**config.mk**
```make
export PLATFORM = asap7
export DESIGN_NAME = fetch_prefetch_unit
export DESIGN_NICKNAME = d
export VERILOG_FILES = /design/src/rtl/fetch_pkg.sv /design/src/rtl/fetch_fifo.sv /design/src/rtl/fetch_prefetch_unit.sv
export SDC_FILE = /design/constraint.sdc
export NUM_CORES = 1
export LEC_CHECK = 0
export ABC_AREA = 1
export BUFFER_PORTS_ARGS = -buffer_cell BUFx3_ASAP7_75t_R
export CAP_MARGIN = 40
export CELL_PAD_IN_SITES_DETAIL_PLACEMENT = 1
export CELL_PAD_IN_SITES_GLOBAL_PLACEMENT = 1
export CORE_MARGIN = 2
export CORE_UTILIZATION = 53
export CORNER = TC
export CTS_CLUSTER_DIAMETER = 15
export DETAILED_ROUTE_END_ITERATION = 10
export PLACE_DENSITY = 0.95
export SLEW_MARGIN = 20
export SYNTH_ARGS = -nofsm -noshare
export SYNTH_HDL_FRONTEND = slang
export SYNTH_SLANG_ARGS = --single-unit
```
**constraint.sdc**
```tcl
# times in ps, capacitances in fF
create_clock -name clk -period 552 [get_ports clk]
set_input_delay 0 -clock clk [delete_from_list [all_inputs] [get_ports clk]]
set_output_delay 0 -clock clk [all_outputs]
set_load 1 [all_outputs]
```
**src/rtl/fetch_pkg.sv**
```systemverilog
// Shared fetch-side types: FIFO entry bundle and the canonical NOP.
// Imported by the prefetch unit, its FIFO and decode.
package fetch_pkg;

  typedef struct packed {
    logic [31:0] pc;
    logic [31:0] instr;
  } fetch_entry_t;

  localparam logic [31:0] NOP_INSTR = 32'h0000_0013;

endpackage

```
**src/rtl/fetch_fifo.sv**
```systemverilog
// Synchronous FIFO of fetch entries between imem return and decode.
// Flush beats push; head is read straight from registered storage.
module fetch_fifo
  import fetch_pkg::*;
#(
  parameter int DEPTH = 4
) (
  input  logic                       clk,
  input  logic                       n_rst,
  input  logic                       push,
  input  fetch_entry_t               push_data,
  input  logic                       pop,
  input  logic                       flush,
  output logic                       full,
  output logic                       empty,
  output logic [$clog2(DEPTH):0]     count,
  output fetch_entry_t               head
);

  localparam int AW = $clog2(DEPTH);
  localparam int CW = AW + 1;

  fetch_entry_t  mem_q [DEPTH];
  logic [AW-1:0] rd_ptr_q, rd_ptr_d;
  logic [AW-1:0] wr_ptr_q, wr_ptr_d;
  logic [CW-1:0] count_q, count_d;
  logic          do_push, do_pop;

  assign full    = (count_q == CW'(DEPTH));
  assign empty   = (count_q == '0);
  assign count   = count_q;
  assign head    = mem_q[rd_ptr_q];
  assign do_pop  = pop && !empty;
  assign do_push = push && (!full || do_pop);

  always_comb begin
    rd_ptr_d = rd_ptr_q;
    wr_ptr_d = wr_ptr_q;
    count_d  = count_q;
    if (flush) begin
      rd_ptr_d = '0;
      wr_ptr_d = '0;
      count_d  = '0;
    end else begin
      if (do_pop)  rd_ptr_d = rd_ptr_q + AW'(1);
      if (do_push) wr_ptr_d = wr_ptr_q + AW'(1);
      count_d = count_q + CW'(do_push) - CW'(do_pop);
    end
  end

  always_ff @(posedge clk or negedge n_rst) begin
    if (!n_rst) begin
      rd_ptr_q <= '0;
      wr_ptr_q <= '0;
      count_q  <= '0;
      for (int i = 0; i < DEPTH; i++) mem_q[i] <= '0;
    end else begin
      rd_ptr_q <= rd_ptr_d;
      wr_ptr_q <= wr_ptr_d;
      count_q  <= count_d;
      if (do_push && !flush) mem_q[wr_ptr_q] <= push_data;
    end
  end

endmodule

```
**src/rtl/fetch_prefetch_unit.sv**
```systemverilog
// Fetch front end: sequential imem reads, return FIFO, redirect flush.
// Stale responses after a redirect are counted off via discard_q.
module fetch_prefetch_unit
  import fetch_pkg::*;
#(
  parameter int          DEPTH    = 4,
  parameter logic [31:0] RESET_PC = 32'h0
) (
  input  logic        clk,
  input  logic        n_rst,
  output logic        imem_req,
  output logic [31:0] imem_addr,
  input  logic        imem_gnt,
  input  logic        imem_rvalid,
  input  logic [31:0] imem_rdata,
  input  logic        redirect_valid,
  input  logic [31:0] redirect_pc,
  output logic        instr_valid,
  output logic [31:0] instr_data,
  output logic [31:0] instr_pc,
  input  logic        instr_ready
);

  localparam int CW = $clog2(DEPTH) + 1;

  logic [31:0]   fetch_pc_q, fetch_pc_d;
  logic [31:0]   pc_q, pc_d;
  logic [CW-1:0] inflight_q, inflight_d;
  logic [CW-1:0] discard_q, discard_d;
  logic [CW-1:0] fifo_count;
  logic [CW:0]   occupancy;
  logic [31:0]   redirect_tgt;
  logic          issue, drop, push, pop;
  logic          fifo_empty, fifo_full_unused;
  fetch_entry_t  push_entry, head;

  assign redirect_tgt = redirect_pc & ~32'h3;
  assign occupancy    = {1'b0, fifo_count} + {1'b0, inflight_q};

  // Gated by n_rst so the request drops the moment reset asserts
  assign imem_req  = n_rst && !redirect_valid &&
                     (occupancy < (CW+1)'(DEPTH));
  assign imem_addr = fetch_pc_q;
  assign issue     = imem_req && imem_gnt;

  assign drop = imem_rvalid && (discard_q != '0);
  assign push = imem_rvalid && !drop && !redirect_valid;
  assign push_entry = '{pc: pc_q, instr: imem_rdata};

  assign instr_valid = !fifo_empty && !redirect_valid;
  assign pop         = instr_valid && instr_ready;
  assign instr_data  = head.instr;
  assign instr_pc    = head.pc;

  always_comb begin
    inflight_d = inflight_q + CW'(issue) - CW'(imem_rvalid);
    discard_d  = discard_q - CW'(drop);
    fetch_pc_d = issue ? fetch_pc_q + 32'd4 : fetch_pc_q;
    pc_d       = push ? pc_q + 32'd4 : pc_q;
    if (redirect_valid) begin
      fetch_pc_d = redirect_tgt;
      pc_d       = redirect_tgt;
      discard_d  = inflight_d;
    end
  end

  always_ff @(posedge clk or negedge n_rst) begin
    if (!n_rst) begin
      fetch_pc_q <= RESET_PC;
      pc_q       <= RESET_PC;
      inflight_q <= '0;
      discard_q  <= '0;
    end else begin
      fetch_pc_q <= fetch_pc_d;
      pc_q       <= pc_d;
      inflight_q <= inflight_d;
      discard_q  <= discard_d;
    end
  end

  fetch_fifo #(.DEPTH(DEPTH)) u_fifo (
    .clk       (clk),
    .n_rst     (n_rst),
    .push      (push),
    .push_data (push_entry),
    .pop       (pop),
    .flush     (redirect_valid),
    .full      (fifo_full_unused),
    .empty     (fifo_empty),
    .count     (fifo_count),
    .head      (head)
  );

endmodule

```
**asap7_excerpts/config.mk**
```make
# From asap7/config.mk (excerpt)
# The design's config.mk overrides what is set with ?=.
export DONT_USE_CELLS          = *x1p*_ASAP7* *xp*_ASAP7*
export DONT_USE_CELLS          += SDF* ICG*
export IO_PLACER_H             ?= M4
export IO_PLACER_V             ?= M5
export MIN_ROUTING_LAYER       ?= M2
export MIN_CLK_ROUTING_LAYER   ?= M4
export MAX_ROUTING_LAYER       ?= M7
```
**asap7_excerpts/tech.lef**
```lef
# From asap7/lef/asap7_tech_1x_201209.lef (excerpt)
LAYER M2
  TYPE ROUTING ;
  DIRECTION HORIZONTAL ;
  WIDTH 0.018 ;
  PITCH 0.045 0.036 ;
END M2
LAYER M3
  TYPE ROUTING ;
  DIRECTION VERTICAL ;
  PITCH 0.036 ;
  WIDTH 0.018 ;
END M3
LAYER M4
  TYPE ROUTING ;
  DIRECTION HORIZONTAL ;
  PITCH 0.048 ;
  WIDTH 0.024 ;
END M4
LAYER M5
  TYPE ROUTING ;
  DIRECTION VERTICAL ;
  PITCH 0.048 ;
  WIDTH 0.024 ;
END M5
LAYER M6
  TYPE ROUTING ;
  DIRECTION HORIZONTAL ;
  PITCH 0.064 ;
  WIDTH 0.032 ;
END M6
LAYER M7
  TYPE ROUTING ;
  DIRECTION VERTICAL ;
  PITCH 0.064 ;
  WIDTH 0.032 ;
  TYPE ROUTING ;
  DIRECTION VERTICAL ;
END M7
# From asap7/lef/asap7sc7p5t_28_R_1x_220121a.lef (excerpt)
SITE asap7sc7p5t
  CLASS CORE ;
  SIZE 0.054 BY 0.270 ;
END asap7sc7p5t
```
**asap7_excerpts/setRC.tcl**
```tcl
# From asap7/setRC.tcl (excerpt)
# Resistance in kohm and capacitance in fF, per um of wire. Final timing uses extracted values instead.
set_layer_rc -layer M2 -resistance 4.62311E-02 -capacitance 1.84542E-01
set_layer_rc -layer M3 -resistance 3.63251E-02 -capacitance 1.53955E-01
set_layer_rc -layer M4 -resistance 2.03083E-02 -capacitance 1.89434E-01
set_layer_rc -layer M5 -resistance 1.93005E-02 -capacitance 1.71593E-01
set_layer_rc -layer M6 -resistance 1.18619E-02 -capacitance 1.76146E-01
set_layer_rc -layer M7 -resistance 1.25311E-02 -capacitance 1.47030E-01
set_wire_rc -signal -resistance 3.23151E-02 -capacitance 1.73323E-01
set_wire_rc -clock -resistance 5.13971E-02 -capacitance 1.44549E-01
```
**asap7_excerpts/cells.lib**
```liberty
/* Parts of the Liberty data used for synthesis and timing (excerpt, values as in the source). It
   holds, for a selection of cell families, the type with the most instances after synthesis. Some
   cells of the worst setup path after synthesis are included. Some of that path's arcs have their
   delay table, in full. Units and nominal conditions, the same in each file, are given once. Other
   cells, attributes and tables are omitted. */
/* asap7/lib/NLDM/asap7sc7p5t_AO_RVT_TT_nldm_211120.lib.gz */
library (asap7sc7p5t_AO_RVT_TT_nldm_211120) {
  delay_model : table_lookup;
  capacitive_load_unit (1,ff);
  leakage_power_unit : "1pW";
  time_unit : "1ps";
  voltage_unit : "1V";
  nom_temperature : 25;
  nom_voltage : 0.7;
  operating_conditions (PVT_0P7V_25C) {
    process : 1;
    temperature : 25;
    voltage : 0.7;
  }
  cell (AO21x1_ASAP7_75t_R) {
    area : 0.08748;
    leakage_power () {
      value : 121.333;
    }
    pin (Y) {
      direction : output;
      function : "(A1 * A2) + (B)";
    }
    pin (A1) {
      direction : input;
      capacitance : 0.556025;
    }
    pin (A2) {
      direction : input;
      capacitance : 0.57002;
    }
    pin (B) {
      direction : input;
      capacitance : 0.570737;
    }
  }
}
/* asap7/lib/NLDM/asap7sc7p5t_INVBUF_RVT_TT_nldm_220122.lib.gz */
library (asap7sc7p5t_INVBUF_RVT_TT_nldm_211120) {
  lu_table_template (delay_template_7x7_x1) {
    variable_1 : input_net_transition;
    variable_2 : total_output_net_capacitance;
  }
  cell (INVx1_ASAP7_75t_R) {
    area : 0.04374;
    pin (Y) {
      direction : output;
      function : "!A";
      timing () {
        related_pin : "A";
        timing_sense : negative_unate;
        timing_type : combinational;
        cell_fall (delay_template_7x7_x1) {
          index_1 ("5, 10, 20, 40, 80, 160, 320");
          index_2 ("0.72, 1.44, 2.88, 5.76, 11.52, 23.04, 46.08");
          values ( \
            "6.00518, 8.39622, 13.0781, 22.4237, 41.1426, 78.379, 153.031", \
            "7.71302, 10.1596, 14.8368, 24.1492, 42.761, 80.0613, 154.617", \
            "10.1061, 13.3743, 18.4017, 27.697, 46.399, 83.5346, 158.105", \
            "13.269, 17.8226, 24.5832, 35.049, 53.655, 90.7296, 165.181", \
            "17.3575, 23.7179, 33.1966, 47.1425, 68.0362, 105.158, 179.514", \
            "22.5185, 31.2389, 44.3655, 63.7283, 92.1292, 134.491, 208.906", \
            "28.6074, 40.4989, 58.5851, 85.3283, 124.678, 182.428, 267.697" \
          );
        }
      }
    }
    pin (A) {
      direction : input;
      capacitance : 0.619928;
    }
  }
}
/* asap7/lib/NLDM/asap7sc7p5t_OA_RVT_TT_nldm_211120.lib.gz */
library (asap7sc7p5t_OA_RVT_TT_nldm_211120) {
  cell (OAI21x1_ASAP7_75t_R) {
    area : 0.11664;
    leakage_power () {
      value : 140.085;
    }
    pin (Y) {
      direction : output;
      function : "(!A1 * !A2) + (!B)";
    }
    pin (A1) {
      direction : input;
      capacitance : 1.1124;
    }
    pin (A2) {
      direction : input;
      capacitance : 0.952497;
    }
    pin (B) {
      direction : input;
      capacitance : 1.25069;
    }
  }
}
/* asap7/lib/NLDM/asap7sc7p5t_SEQ_RVT_TT_nldm_220123.lib */
library (asap7sc7p5t_SEQ_RVT_TT_nldm_220123) {
  cell (DFFASRHQNx1_ASAP7_75t_R) {
    area : 0.37908;
    leakage_power () {
      value : 288.555;
    }
    pin (QN) {
      direction : output;
      function : "IQN";
    }
    pin (CLK) {
      direction : input;
      capacitance : 0.462899;
    }
    pin (D) {
      direction : input;
      capacitance : 0.561679;
    }
    pin (RESETN) {
      direction : input;
      capacitance : 0.73979;
    }
    pin (SETN) {
      direction : input;
      capacitance : 1.07945;
    }
    ff (IQN,IQNN) {
      clear : "!SETN";
      clocked_on : "CLK";
      next_state : "!D";
      preset : "!RESETN";
    }
  }
}
/* asap7/lib/NLDM/asap7sc7p5t_SIMPLE_RVT_TT_nldm_211120.lib.gz */
library (asap7sc7p5t_SIMPLE_RVT_TT_nldm_211120) {
  lu_table_template (delay_template_7x7_x1) {
    variable_1 : input_net_transition;
    variable_2 : total_output_net_capacitance;
  }
  cell (NOR2x1_ASAP7_75t_R) {
    area : 0.08748;
    leakage_power () {
      value : 82.0628;
    }
    pin (Y) {
      direction : output;
      function : "(!A * !B)";
      timing () {
        related_pin : "B";
        timing_sense : negative_unate;
        timing_type : combinational;
        cell_fall (delay_template_7x7_x1) {
          index_1 ("5, 10, 20, 40, 80, 160, 320");
          index_2 ("0.72, 1.44, 2.88, 5.76, 11.52, 23.04, 46.08");
          values ( \
            "7.43746, 9.9339, 14.7059, 24.0768, 42.7838, 80.1094, 154.764", \
            "9.06089, 11.5417, 16.4448, 25.7787, 44.5342, 81.8424, 156.466", \
            "11.6821, 14.8341, 19.867, 29.299, 48.0189, 85.2409, 159.968", \
            "15.2783, 19.5744, 26.2043, 36.3938, 55.0684, 92.5107, 166.811", \
            "20.1884, 25.9605, 35.1044, 48.7026, 69.7167, 107.044, 181.205", \
            "26.9752, 34.8514, 47.2917, 66.0905, 94.0984, 135.964, 210.14", \
            "36.3657, 47.0843, 63.6853, 89.4632, 127.108, 184.665, 268.804" \
          );
        }
      }
    }
    pin (A) {
      direction : input;
      capacitance : 1.00136;
    }
    pin (B) {
      direction : input;
      capacitance : 1.01718;
    }
  }
}
```
# Word level (Yosys, flattened, before mapping)

Index checks and enable logic that the tools add are counted.

Flip-flop bits (word level): 333
Bits of input ports: 70
Output and inout bits: 98
Logic and storage cells: 71

$add $sub $neg: 10
$lt $le $gt $ge: 4
Equal/unequal tests: 1
Multiplexer cells: 16
Bitwise gates (word level): 2
Reduce and logical (&&, ||, !) cells: 23

Operator list:

| cell                                                      | number |
|---|---|
| bitwise mux 256 bit                                       | 1 |
| 2-to-1 mux 64 bit                                         | 3 |
| binary-select mux 64 bit (select 2 bit)                   | 1 |
| demux 64 bit (select 2 bit)                               | 1 |
| 2-to-1 mux 32 bit                                         | 4 |
| adder 32 x 3 -> 32 bit (second input constant)            | 2 |
| logical AND 1 bit                                         | 12 |
| subtractor 3 x 1 -> 3 bit                                 | 3 |
| 2-to-1 mux 2 bit                                          | 4 |
| nonzero test 2 bit                                        | 4 |
| adder 3 x 1 -> 3 bit                                      | 2 |
| greater-or-equal comparator 3 bit (second input constant) | 2 |
| 2-to-1 mux 3 bit                                          | 2 |
| NOT 2 -> 3 bit                                            | 2 |
| adder 2 x 1 -> 2 bit (second input constant)              | 2 |
| adder 3 x 3 -> 4 bit                                      | 1 |
| logical NOT 1 bit                                         | 4 |
| < comparator 4 x 3 -> 1 bit (second input constant)       | 1 |
| == test 3 bit (second input constant)                     | 1 |
| logical NOT 3 bit                                         | 1 |
| < comparator 3 x 1 -> 1 bit (second input constant)       | 1 |
| nonzero test 3 bit                                        | 1 |
| logical OR 1 bit                                          | 1 |

# Logic depth before layout (Yosys ltp)

Word-level depth: 10
Depth in mapped cells: 13
Gate-level depth less buffers: 11

# Cells and area by module

Synthesis repeated with hierarchy kept, for this count alone.

Cells, all modules: 2321
Area total of the unflattened synthesis: 299.357 um^2

Modules (own cells, without submodules):

| module              | instances | cells each | area an instance (um^2) | sequential area each (um^2) |
|---|---|---|---|---|
| fetch_fifo          | 1         | 1778       | 231.064                 | 99.698 |
| fetch_prefetch_unit | 1         | 543        | 68.293                  | 25.019 |

# Worst setup path after synthesis

OpenSTA, ideal clock, no wires.

Path kind: reg2reg
Start: register u_fifo.count_q[1], in the netlist u_fifo.count[1]
End: register discard_q[2]
Setup time: 20.8 ps
Arrival time: 335.8 ps
Data required time: 531.2 ps
Path slack: 195.4 ps
Cell stages (with the launch flop): 12
Buffers on the path: 1
Clock period less this slack: 356.6 ps
Cells stage by stage: DFFASRHQNx1 -> NAND2x1 -> AOI21x1 -> NAND3x1 -> BUFx3 -> NOR2x1 -> OAI21x1 -> INVx1 -> FAx1 -> XOR2x2 -> XOR2x2 -> AO22x1

Word-level cells in the longest chain between the ends: 7

RTL lines:

| what                        | RTL line                  | text |
|---|---|---|
| start: declaration          | fetch_fifo.sv:26          | `logic [CW-1:0] count_q, count_d;` |
| start signal: assignment    | fetch_fifo.sv:60          | `count_q <= count_d;` |
| adder 3 x 3 -> 4 bit        | fetch_prefetch_unit.sv:38 | `assign occupancy = {1'b0, fifo_count} + {1'b0, inflight_q};` |
| < comparator 4 x 3 -> 1 bit | fetch_prefetch_unit.sv:42 | `(occupancy < (CW+1)'(DEPTH));` |
| logical AND 1 bit           | fetch_prefetch_unit.sv:41 | `assign imem_req = n_rst && !redirect_valid &&` |
| logical AND 1 bit           | fetch_prefetch_unit.sv:44 | `assign issue = imem_req && imem_gnt;` |
| adder 3 x 1 -> 3 bit        | fetch_prefetch_unit.sv:56 | `inflight_d = inflight_q + CW'(issue) - CW'(imem_rvalid);` |
| subtractor 3 x 1 -> 3 bit   | fetch_prefetch_unit.sv:56 |  |
| net inflight_d[2]           | fetch_prefetch_unit.sv:28 | `logic [CW-1:0] inflight_q, inflight_d;` |
| 2-to-1 mux 3 bit            | fetch_prefetch_unit.sv:60 | `if (redirect_valid) begin` |
| net discard_d[2]            | fetch_prefetch_unit.sv:29 | `logic [CW-1:0] discard_q, discard_d;` |
| end signal: assignment      | fetch_prefetch_unit.sv:77 | `discard_q <= discard_d;` |
| end: declaration            | fetch_prefetch_unit.sv:29 |  |

The timed path passes the listed nets, and every way through them passes these cells.
A chain may end at the register's enable or synchronous reset.

# Worst setup path after layout

Start: register discard_q[0]
End: register u_fifo.mem_q[27] (netlist name)

Word-level cells in the longest chain between the ends: 7

RTL lines:

| what                            | RTL line                  | text |
|---|---|---|
| nonzero test 3 bit              | fetch_prefetch_unit.sv:46 | `assign drop = imem_rvalid && (discard_q != '0);` |
| logical AND 1 bit               | fetch_prefetch_unit.sv:46 |  |
| logical NOT 1 bit               | fetch_prefetch_unit.sv:47 | `assign push = imem_rvalid && !drop && !redirect_valid;` |
| logical AND 1 bit (2 in series) | fetch_prefetch_unit.sv:47 |  |
| logical AND 1 bit               | fetch_fifo.sv:34          | `assign do_push = push && (!full \|\| do_pop);` |
| logical AND 1 bit               | fetch_fifo.sv:61          | `if (do_push && !flush) mem_q[wr_ptr_q] <= push_data;` |
| end signal: indexed assignment  | fetch_fifo.sv:61          |  |
| end: declaration                | fetch_fifo.sv:23          | `fetch_entry_t mem_q [DEPTH];` |

Every way passes these cells.

# Cells and area after synthesis, for the excerpt's cell types

Cells by type:

| library cell                  | number | area (um^2) |
|---|---|---|
| AO21x1                        | 413    | 36.129 |
| DFFASRHQNx1                   | 321    | 121.685 |
| NOR2x1                        | 224    | 19.596 |
| OAI21x1                       | 183    | 21.345 |
| INVx1                         | 83     | 3.630 |
| types not in the excerpt (31) | 607    | 64.254 |
| total                         | 1831   | 266.639 |

# Slew, load and delay along the worst setup path after synthesis

OpenSTA, ideal clock, no wires.

Path kind: reg2reg
Launch clock arrival: 0.0 ps

Arc by arc:

| library cell | arc       | edges        | input transition (ps) | output load (fF) | cell delay (ps) |
|---|---|---|---|---|---|
| DFFASRHQNx1  | CLK to QN | rise to fall | 0.0                   | 5.66             | 78.4 |
| NAND2x1      | B to Y    | fall to rise | 55.8                  | 1.10             | 23.2 |
| AOI21x1      | A1 to Y   | rise to fall | 26.1                  | 1.82             | 17.5 |
| NAND3x1      | A to Y    | fall to rise | 20.5                  | 2.24             | 21.5 |
| BUFx3        | A to Y    | rise to rise | 33.2                  | 9.70             | 35.9 |
| NOR2x1       | B to Y    | rise to fall | 32.7                  | 1.10             | 16.0 |
| OAI21x1      | A1 to Y   | fall to rise | 16.1                  | 1.61             | 17.4 |
| INVx1        | A to Y    | rise to fall | 22.9                  | 1.49             | 14.2 |
| FAx1         | CI to CON | fall to rise | 15.5                  | 0.97             | 23.8 |
| XOR2x2       | B to Y    | rise to fall | 43.5                  | 0.92             | 32.6 |
| XOR2x2       | A to Y    | fall to rise | 11.0                  | 0.97             | 32.9 |
| AO22x1       | A2 to Y   | rise to rise | 11.0                  | 0.56             | 22.5 |

Arrival time: 335.8 ps
Data required time: 531.2 ps
Path slack: 195.4 ps

==> impl_results.html <==
<table>
<tr><th>Metric</th><th>Value</th></tr>
<tr><th colspan="2">Floorplan</th></tr>
<tr><td>Number of ports placed on the die boundary</td><td>168</td></tr>
<tr><td>Vertical extent of the die</td><td>26.4 um</td></tr>
<tr><td>Row cnt</td><td>82</td></tr>
<tr><td>Initial core utilization</td><td>53.9%</td></tr>
<tr><td>Area of the die</td><td>698 um^2</td></tr>
<tr><td>Area of the core</td><td>495 um^2</td></tr>
<tr><td>Width of the die</td><td>26.4 um</td></tr>
<tr><th colspan="2">Synth</th></tr>
<tr><td>Number of warnings issued by yosys</td><td>1</td></tr>
<tr><td>Gate count after technology mapping</td><td>1831</td></tr>
<tr><td>Dominant cell type by area after synthesis</td><td>DFFASRHQNx1</td></tr>
<tr><td>Post-Syn Area per Cell</td><td>0.146 um^2</td></tr>
<tr><td>Unique masters post-synth</td><td>36</td></tr>
<tr><td>Post-Syn Area</td><td>267 um^2</td></tr>
<tr><td>Share of Yosys cell area claimed by the top area cell type</td><td>45.6%</td></tr>
<tr><td>Seq cells post-synth</td><td>321</td></tr>
<tr><td>Most area-consuming cells after synthesis</td><td>DFFASRHQNx1 (46%), AO21x1 (14%), OAI21x1 (8.0%)</td></tr>
<tr><td>Fraction of registers with async set or reset after synthesis</td><td>100%</td></tr>
<tr><td>Top_reg_cell synth</td><td>DFFASRHQNx1</td></tr>
<tr><td>Proportion of synthesized chip area in sequential cells</td><td>45.6%</td></tr>
<tr><th colspan="2">Final layout</th></tr>
<tr><td>Area growth from synthesis to final layout</td><td>21.1%</td></tr>
<tr><td>Final non-filler cell area</td><td>323 um^2</td></tr>
<tr><td>Number of cells in the finished layout apart from fillers</td><td>2760</td></tr>
<tr><td>Post-layout nets</td><td>2655</td></tr>
<tr><td>Antenna fix cells</td><td>0</td></tr>
<tr><td>Share of post-route cells with drive strength above 1</td><td>27.2%</td></tr>
<tr><th colspan="2">Power and ir drop</th></tr>
<tr><td>Standby leakage power</td><td>0.246 uW</td></tr>
<tr><td>Fraction of power consumed by combinational cells</td><td>43.3%</td></tr>
<tr><td>Final Power</td><td>2620 uW</td></tr>
<tr><td>Clock power share</td><td>19.5%</td></tr>
<tr><td>Sequential Power Share</td><td>37.2%</td></tr>
<tr><td>Total net switching power</td><td>974 uW</td></tr>
<tr><td>Max VDD drop</td><td>3600 uV</td></tr>
<tr><td>Cell Int Power</td><td>1650 uW</td></tr>
<tr><td>Sw frac</td><td>37.2%</td></tr>
<tr><td>Power Density</td><td>8110 mW/mm^2</td></tr>
<tr><th colspan="2">CTS</th></tr>
<tr><td>Post-CTS clock slew at the launch and capture registers of the worst setup and hold paths</td><td>17 ps</td></tr>
<tr><td>Buffer depth of the longest clock path</td><td>3</td></tr>
<tr><td>Clock sink count</td><td>321</td></tr>
<tr><td>Number of buffers created by CTS</td><td>19</td></tr>
<tr><td>CTS tree</td><td>built</td></tr>
<tr><td>Skew-Pair Late Insertion Delay</td><td>92 ps</td></tr>
<tr><td>CTS root buf</td><td>BUFx8</td></tr>
<tr><td># H-tree levels</td><td>1</td></tr>
<tr><th colspan="2">Critical path</th></tr>
<tr><td>Worst setup path endpoint</td><td>u_fifo.mem_q[27]</td></tr>
<tr><td>Element type at the critical path start</td><td>register</td></tr>
<tr><td>Data required time of the worst path</td><td>621 ps</td></tr>
<tr><td>Crit path from</td><td>discard_q[0]</td></tr>
<tr><td>Cell depth of the worst flop-to-flop path</td><td>11</td></tr>
<tr><td>Reg-to-Reg Start</td><td>discard_q[0]</td></tr>
<tr><td>Buffering stage count on the worst path with inverters included</td><td>4</td></tr>
<tr><td>Endpoint arrival time on the critical path</td><td>545 ps</td></tr>
<tr><td>Crit. End Element</td><td>register</td></tr>
<tr><td>Crit Path Max Fanout</td><td>16</td></tr>
<tr><td>Cell class contributing the biggest share of worst-path delay</td><td>simple AND/OR/NAND/NOR gates</td></tr>
<tr><td>CP max stage delay</td><td>89 ps</td></tr>
<tr><td>Count of cell instances traversed by the critical path</td><td>11</td></tr>
<tr><td>CP max stage cell</td><td>NAND2x1</td></tr>
<tr><td>Flop2flop setup slack</td><td>76 ps</td></tr>
<tr><td>Classification of the worst setup path</td><td>reg2reg</td></tr>
<tr><td>Critical path, cell by cell</td><td>AND3x4 &gt; NAND2x2 &gt; NOR2x2 &gt; INVx3 &gt; NOR2x2 &gt; NAND2x1 &gt; BUFx6f &gt; NOR2x1 &gt; BUFx2 &gt; AOI21x1 &gt; BUFx2</td></tr>
<tr><td>Reg2reg end</td><td>u_fifo.mem_q[27]</td></tr>
<tr><th colspan="2">Global routing</th></tr>
<tr><td>Maximum number of pins on one net before global-route repair</td><td>139</td></tr>
<tr><td>Gr usage total</td><td>13.3%</td></tr>
<tr><td>Wire length of the first global-routing pass</td><td>12.0 mm</td></tr>
<tr><td>Total grt overflow</td><td>0</td></tr>
<tr><td>Via count of the first global-routing pass</td><td>20300</td></tr>
<tr><th colspan="2">Placement</th></tr>
<tr><td>Place WS</td><td>119 ps</td></tr>
<tr><td>Inst Count DP</td><td>2364</td></tr>
<tr><td>Post-DP HPWL</td><td>4.27 mm</td></tr>
<tr><td>Gpl congestion</td><td>0.588</td></tr>
<tr><td>Port Buf Inserts</td><td>161</td></tr>
<tr><td>Post-place instance area</td><td>288 um^2</td></tr>
<tr><th colspan="2">STA</th></tr>
<tr><td>Worst slew slack as a fraction of its limit</td><td>18.8%</td></tr>
<tr><td>Clock period minus final worst setup slack</td><td>476 ps</td></tr>
<tr><td>Final clock period utilization by the worst path</td><td>86.3%</td></tr>
<tr><td>Final number of max-transition violations</td><td>0</td></tr>
<tr><td>Total negative slack for setup checks</td><td>0 ps</td></tr>
<tr><td>Final clock skew</td><td>9.36 ps</td></tr>
<tr><td>Setup repair after global routing missed its margin</td><td>no</td></tr>
<tr><td>Hold violation total from the final report</td><td>4</td></tr>
<tr><td>Worst Tran Pin Value</td><td>260 ps</td></tr>
<tr><td>Finish-stage setup viols</td><td>0</td></tr>
<tr><td>Minimum hold slack</td><td>-0.817 ps</td></tr>
<tr><td>Worst-case setup margin in the final layout</td><td>75.6 ps</td></tr>
<tr><td>Max Clock Freq</td><td>2100 MHz</td></tr>
<tr><th colspan="2">Detailed routing</th></tr>
<tr><td>ANT nets after route</td><td>0</td></tr>
<tr><td>Total detailed-routing wirelength</td><td>7.93 mm</td></tr>
<tr><td>Detailed Routing Iterations Pass 1</td><td>4</td></tr>
<tr><td>Total number of vias</td><td>21200</td></tr>
<tr><td>Wire length on M3</td><td>4.43 mm</td></tr>
<tr><td>Post-route M2 wirelength</td><td>2.35 mm</td></tr>
<tr><td>Number of vias per cell</td><td>7.68</td></tr>
<tr><td>Starting DRT DRC Count</td><td>407</td></tr>
<tr><td>Routed length per placed instance</td><td>2.87 um</td></tr>
<tr><td>Routed length on M4</td><td>894 um</td></tr>
<tr><td>Topmost layer with routed signal wires</td><td>M7</td></tr>
<tr><td>Total DRC errors in the routed layout</td><td>0</td></tr>
<tr><th colspan="2">Outcome</th></tr>
<tr><td>Run status</td><td>finished, violations left</td></tr>
<tr><td>Violated checks</td><td>negative hold slack</td></tr>
<tr><th colspan="2">Run</th></tr>
<tr><td>Number of max-cap violations</td><td>0</td></tr>
<tr><th colspan="2">Hold path</th></tr>
<tr><td>Worst min path class</td><td>in2async</td></tr>
</table>
-- worst min path at each step --
| stage | endpoint | slack [ps] | cells past startpoint |
|---|---|---|---|
| CTS | pc_q[18] | 0.005 | 7 |
| detailed placement | u_fifo.mem_q[70] | 12 | 1 |
| global placement | u_fifo.mem_q[70] | 12 | 1 |
| finish | u_fifo.count[0] | -0.8 | 5 |
| floorplan | discard_q[0] | -21 | 0 |
| global route | pc_q[29] | 0.4 | 5 |
-- tightest hold or removal path, cell delays in order --
cell	delay [ps]
BUFx2	14
BUFx2	17
BUFx2	17
BUFx8	23
BUFx3	53
-- cells in the final DEF, fill, tap and decap left out, types with 3 or more instances in the layout --
master       instances
OR3x1                7
NOR2x1             224
BUFx3              187
OA211x2              4
BUFx16f             20
XOR2x2              20
BUFx8                5
BUFx10               4
OA21x2              29
DFFASRHQNx1        321
NAND3x1              7
TIEHIx1            321
BUFx2              362
NAND2x1            149
TIELOx1              4
AOI21x1            146
BUFx6f              11
AND2x2              37
NOR3x1               3
INVx1               81
INVx3                6
OAI21x1            183
AO21x1             413
AND4x1               5
AND3x1              16
NAND2x2              5
-- layout make-up --
cell class	count	area, um^2
tie	325	14.2
sequential	321	122
multi-input combinational	1265	124
tap	164	4.78
fill	3712	172
clock inverter	10	1.04
inverter	85	3.81
clock buffer	24	6.25
timing repair buffer	566	46.6
-- metrics by stage --
step | hold WS [ps] | util (%)
after global placement | 12.2 | 58.1
after CTS | 0.00518 | 65.0
after detailed placement | 12.1 | 58.2
after floorplan | -21.2 | -
final | -0.817 | 65.2
after global routing | 0.384 | 65.2
-- power groups by stage --
stage | sequential, uW | combinational [uW] | clock (uW)
global placement | 977 | 1030 | 0
floorplan | 933 | 809 | 0
detailed placement | 985 | 1050 | 0
finish | 975 | 1130 | 511
CTS | 970 | 1110 | 505
global route | 982 | 1180 | 529
-- metal layers --
metal	track usage [%]	up-vias
M7	0.0398	-
M6	0	2
M5	2.52	2
M4	3.07	185
M3	31.4	1692
M2	27.0	12000
M1	-	7277
-- repair_timing --
| action | CTS | global route |
|---|---|---|
| endpoints found under the hold margin | 319 | 0 |
| hold buffers | 359 | 0 |
| gates resized for setup | 0 | 0 |
| setup buffers | 0 | 0 |
-- registers in the layout (all words and copies together) (netlist names) --
name,count
pc_q,30
inflight_q,3
u_fifo.mem_q,248
u_fifo.rd_ptr_q,2
discard_q,3
imem_addr,30
u_fifo.count,3
u_fifo.wr_ptr_q,2
-- Yosys cell counts, types with 7 or more instances --
cell / instances
AND2x2: 37
AND3x1: 16
AO21x1: 413
AOI21x1: 146
BUFx12f: 21
BUFx2: 106
BUFx3: 17
BUFx6f: 12
DFFASRHQNx1: 321
INVx1: 83
NAND2x1: 149
NAND3x1: 7
NOR2x1: 224
OA21x2: 29
OAI21x1: 183
OR3x1: 7
XOR2x2: 20
-- cell families after synthesis --
| kind of cell | after synthesis | synth area share (%) |
|---|---|---|
| AO/OA/AOI/OAI | 783 | 29.7 |
| AND/OR/NAND/NOR | 459 | 15.6 |
| flip-flops | 321 | 45.6 |
| buffers and inverters | 243 | 7.68 |
| XOR/XNOR | 21 | 1.26 |
| adder cells (fa/ha/maj) | 2 | 0.153 |
| other | 2 | 0.0328 |
Note: power is estimated with default switching activity, not from simulation.
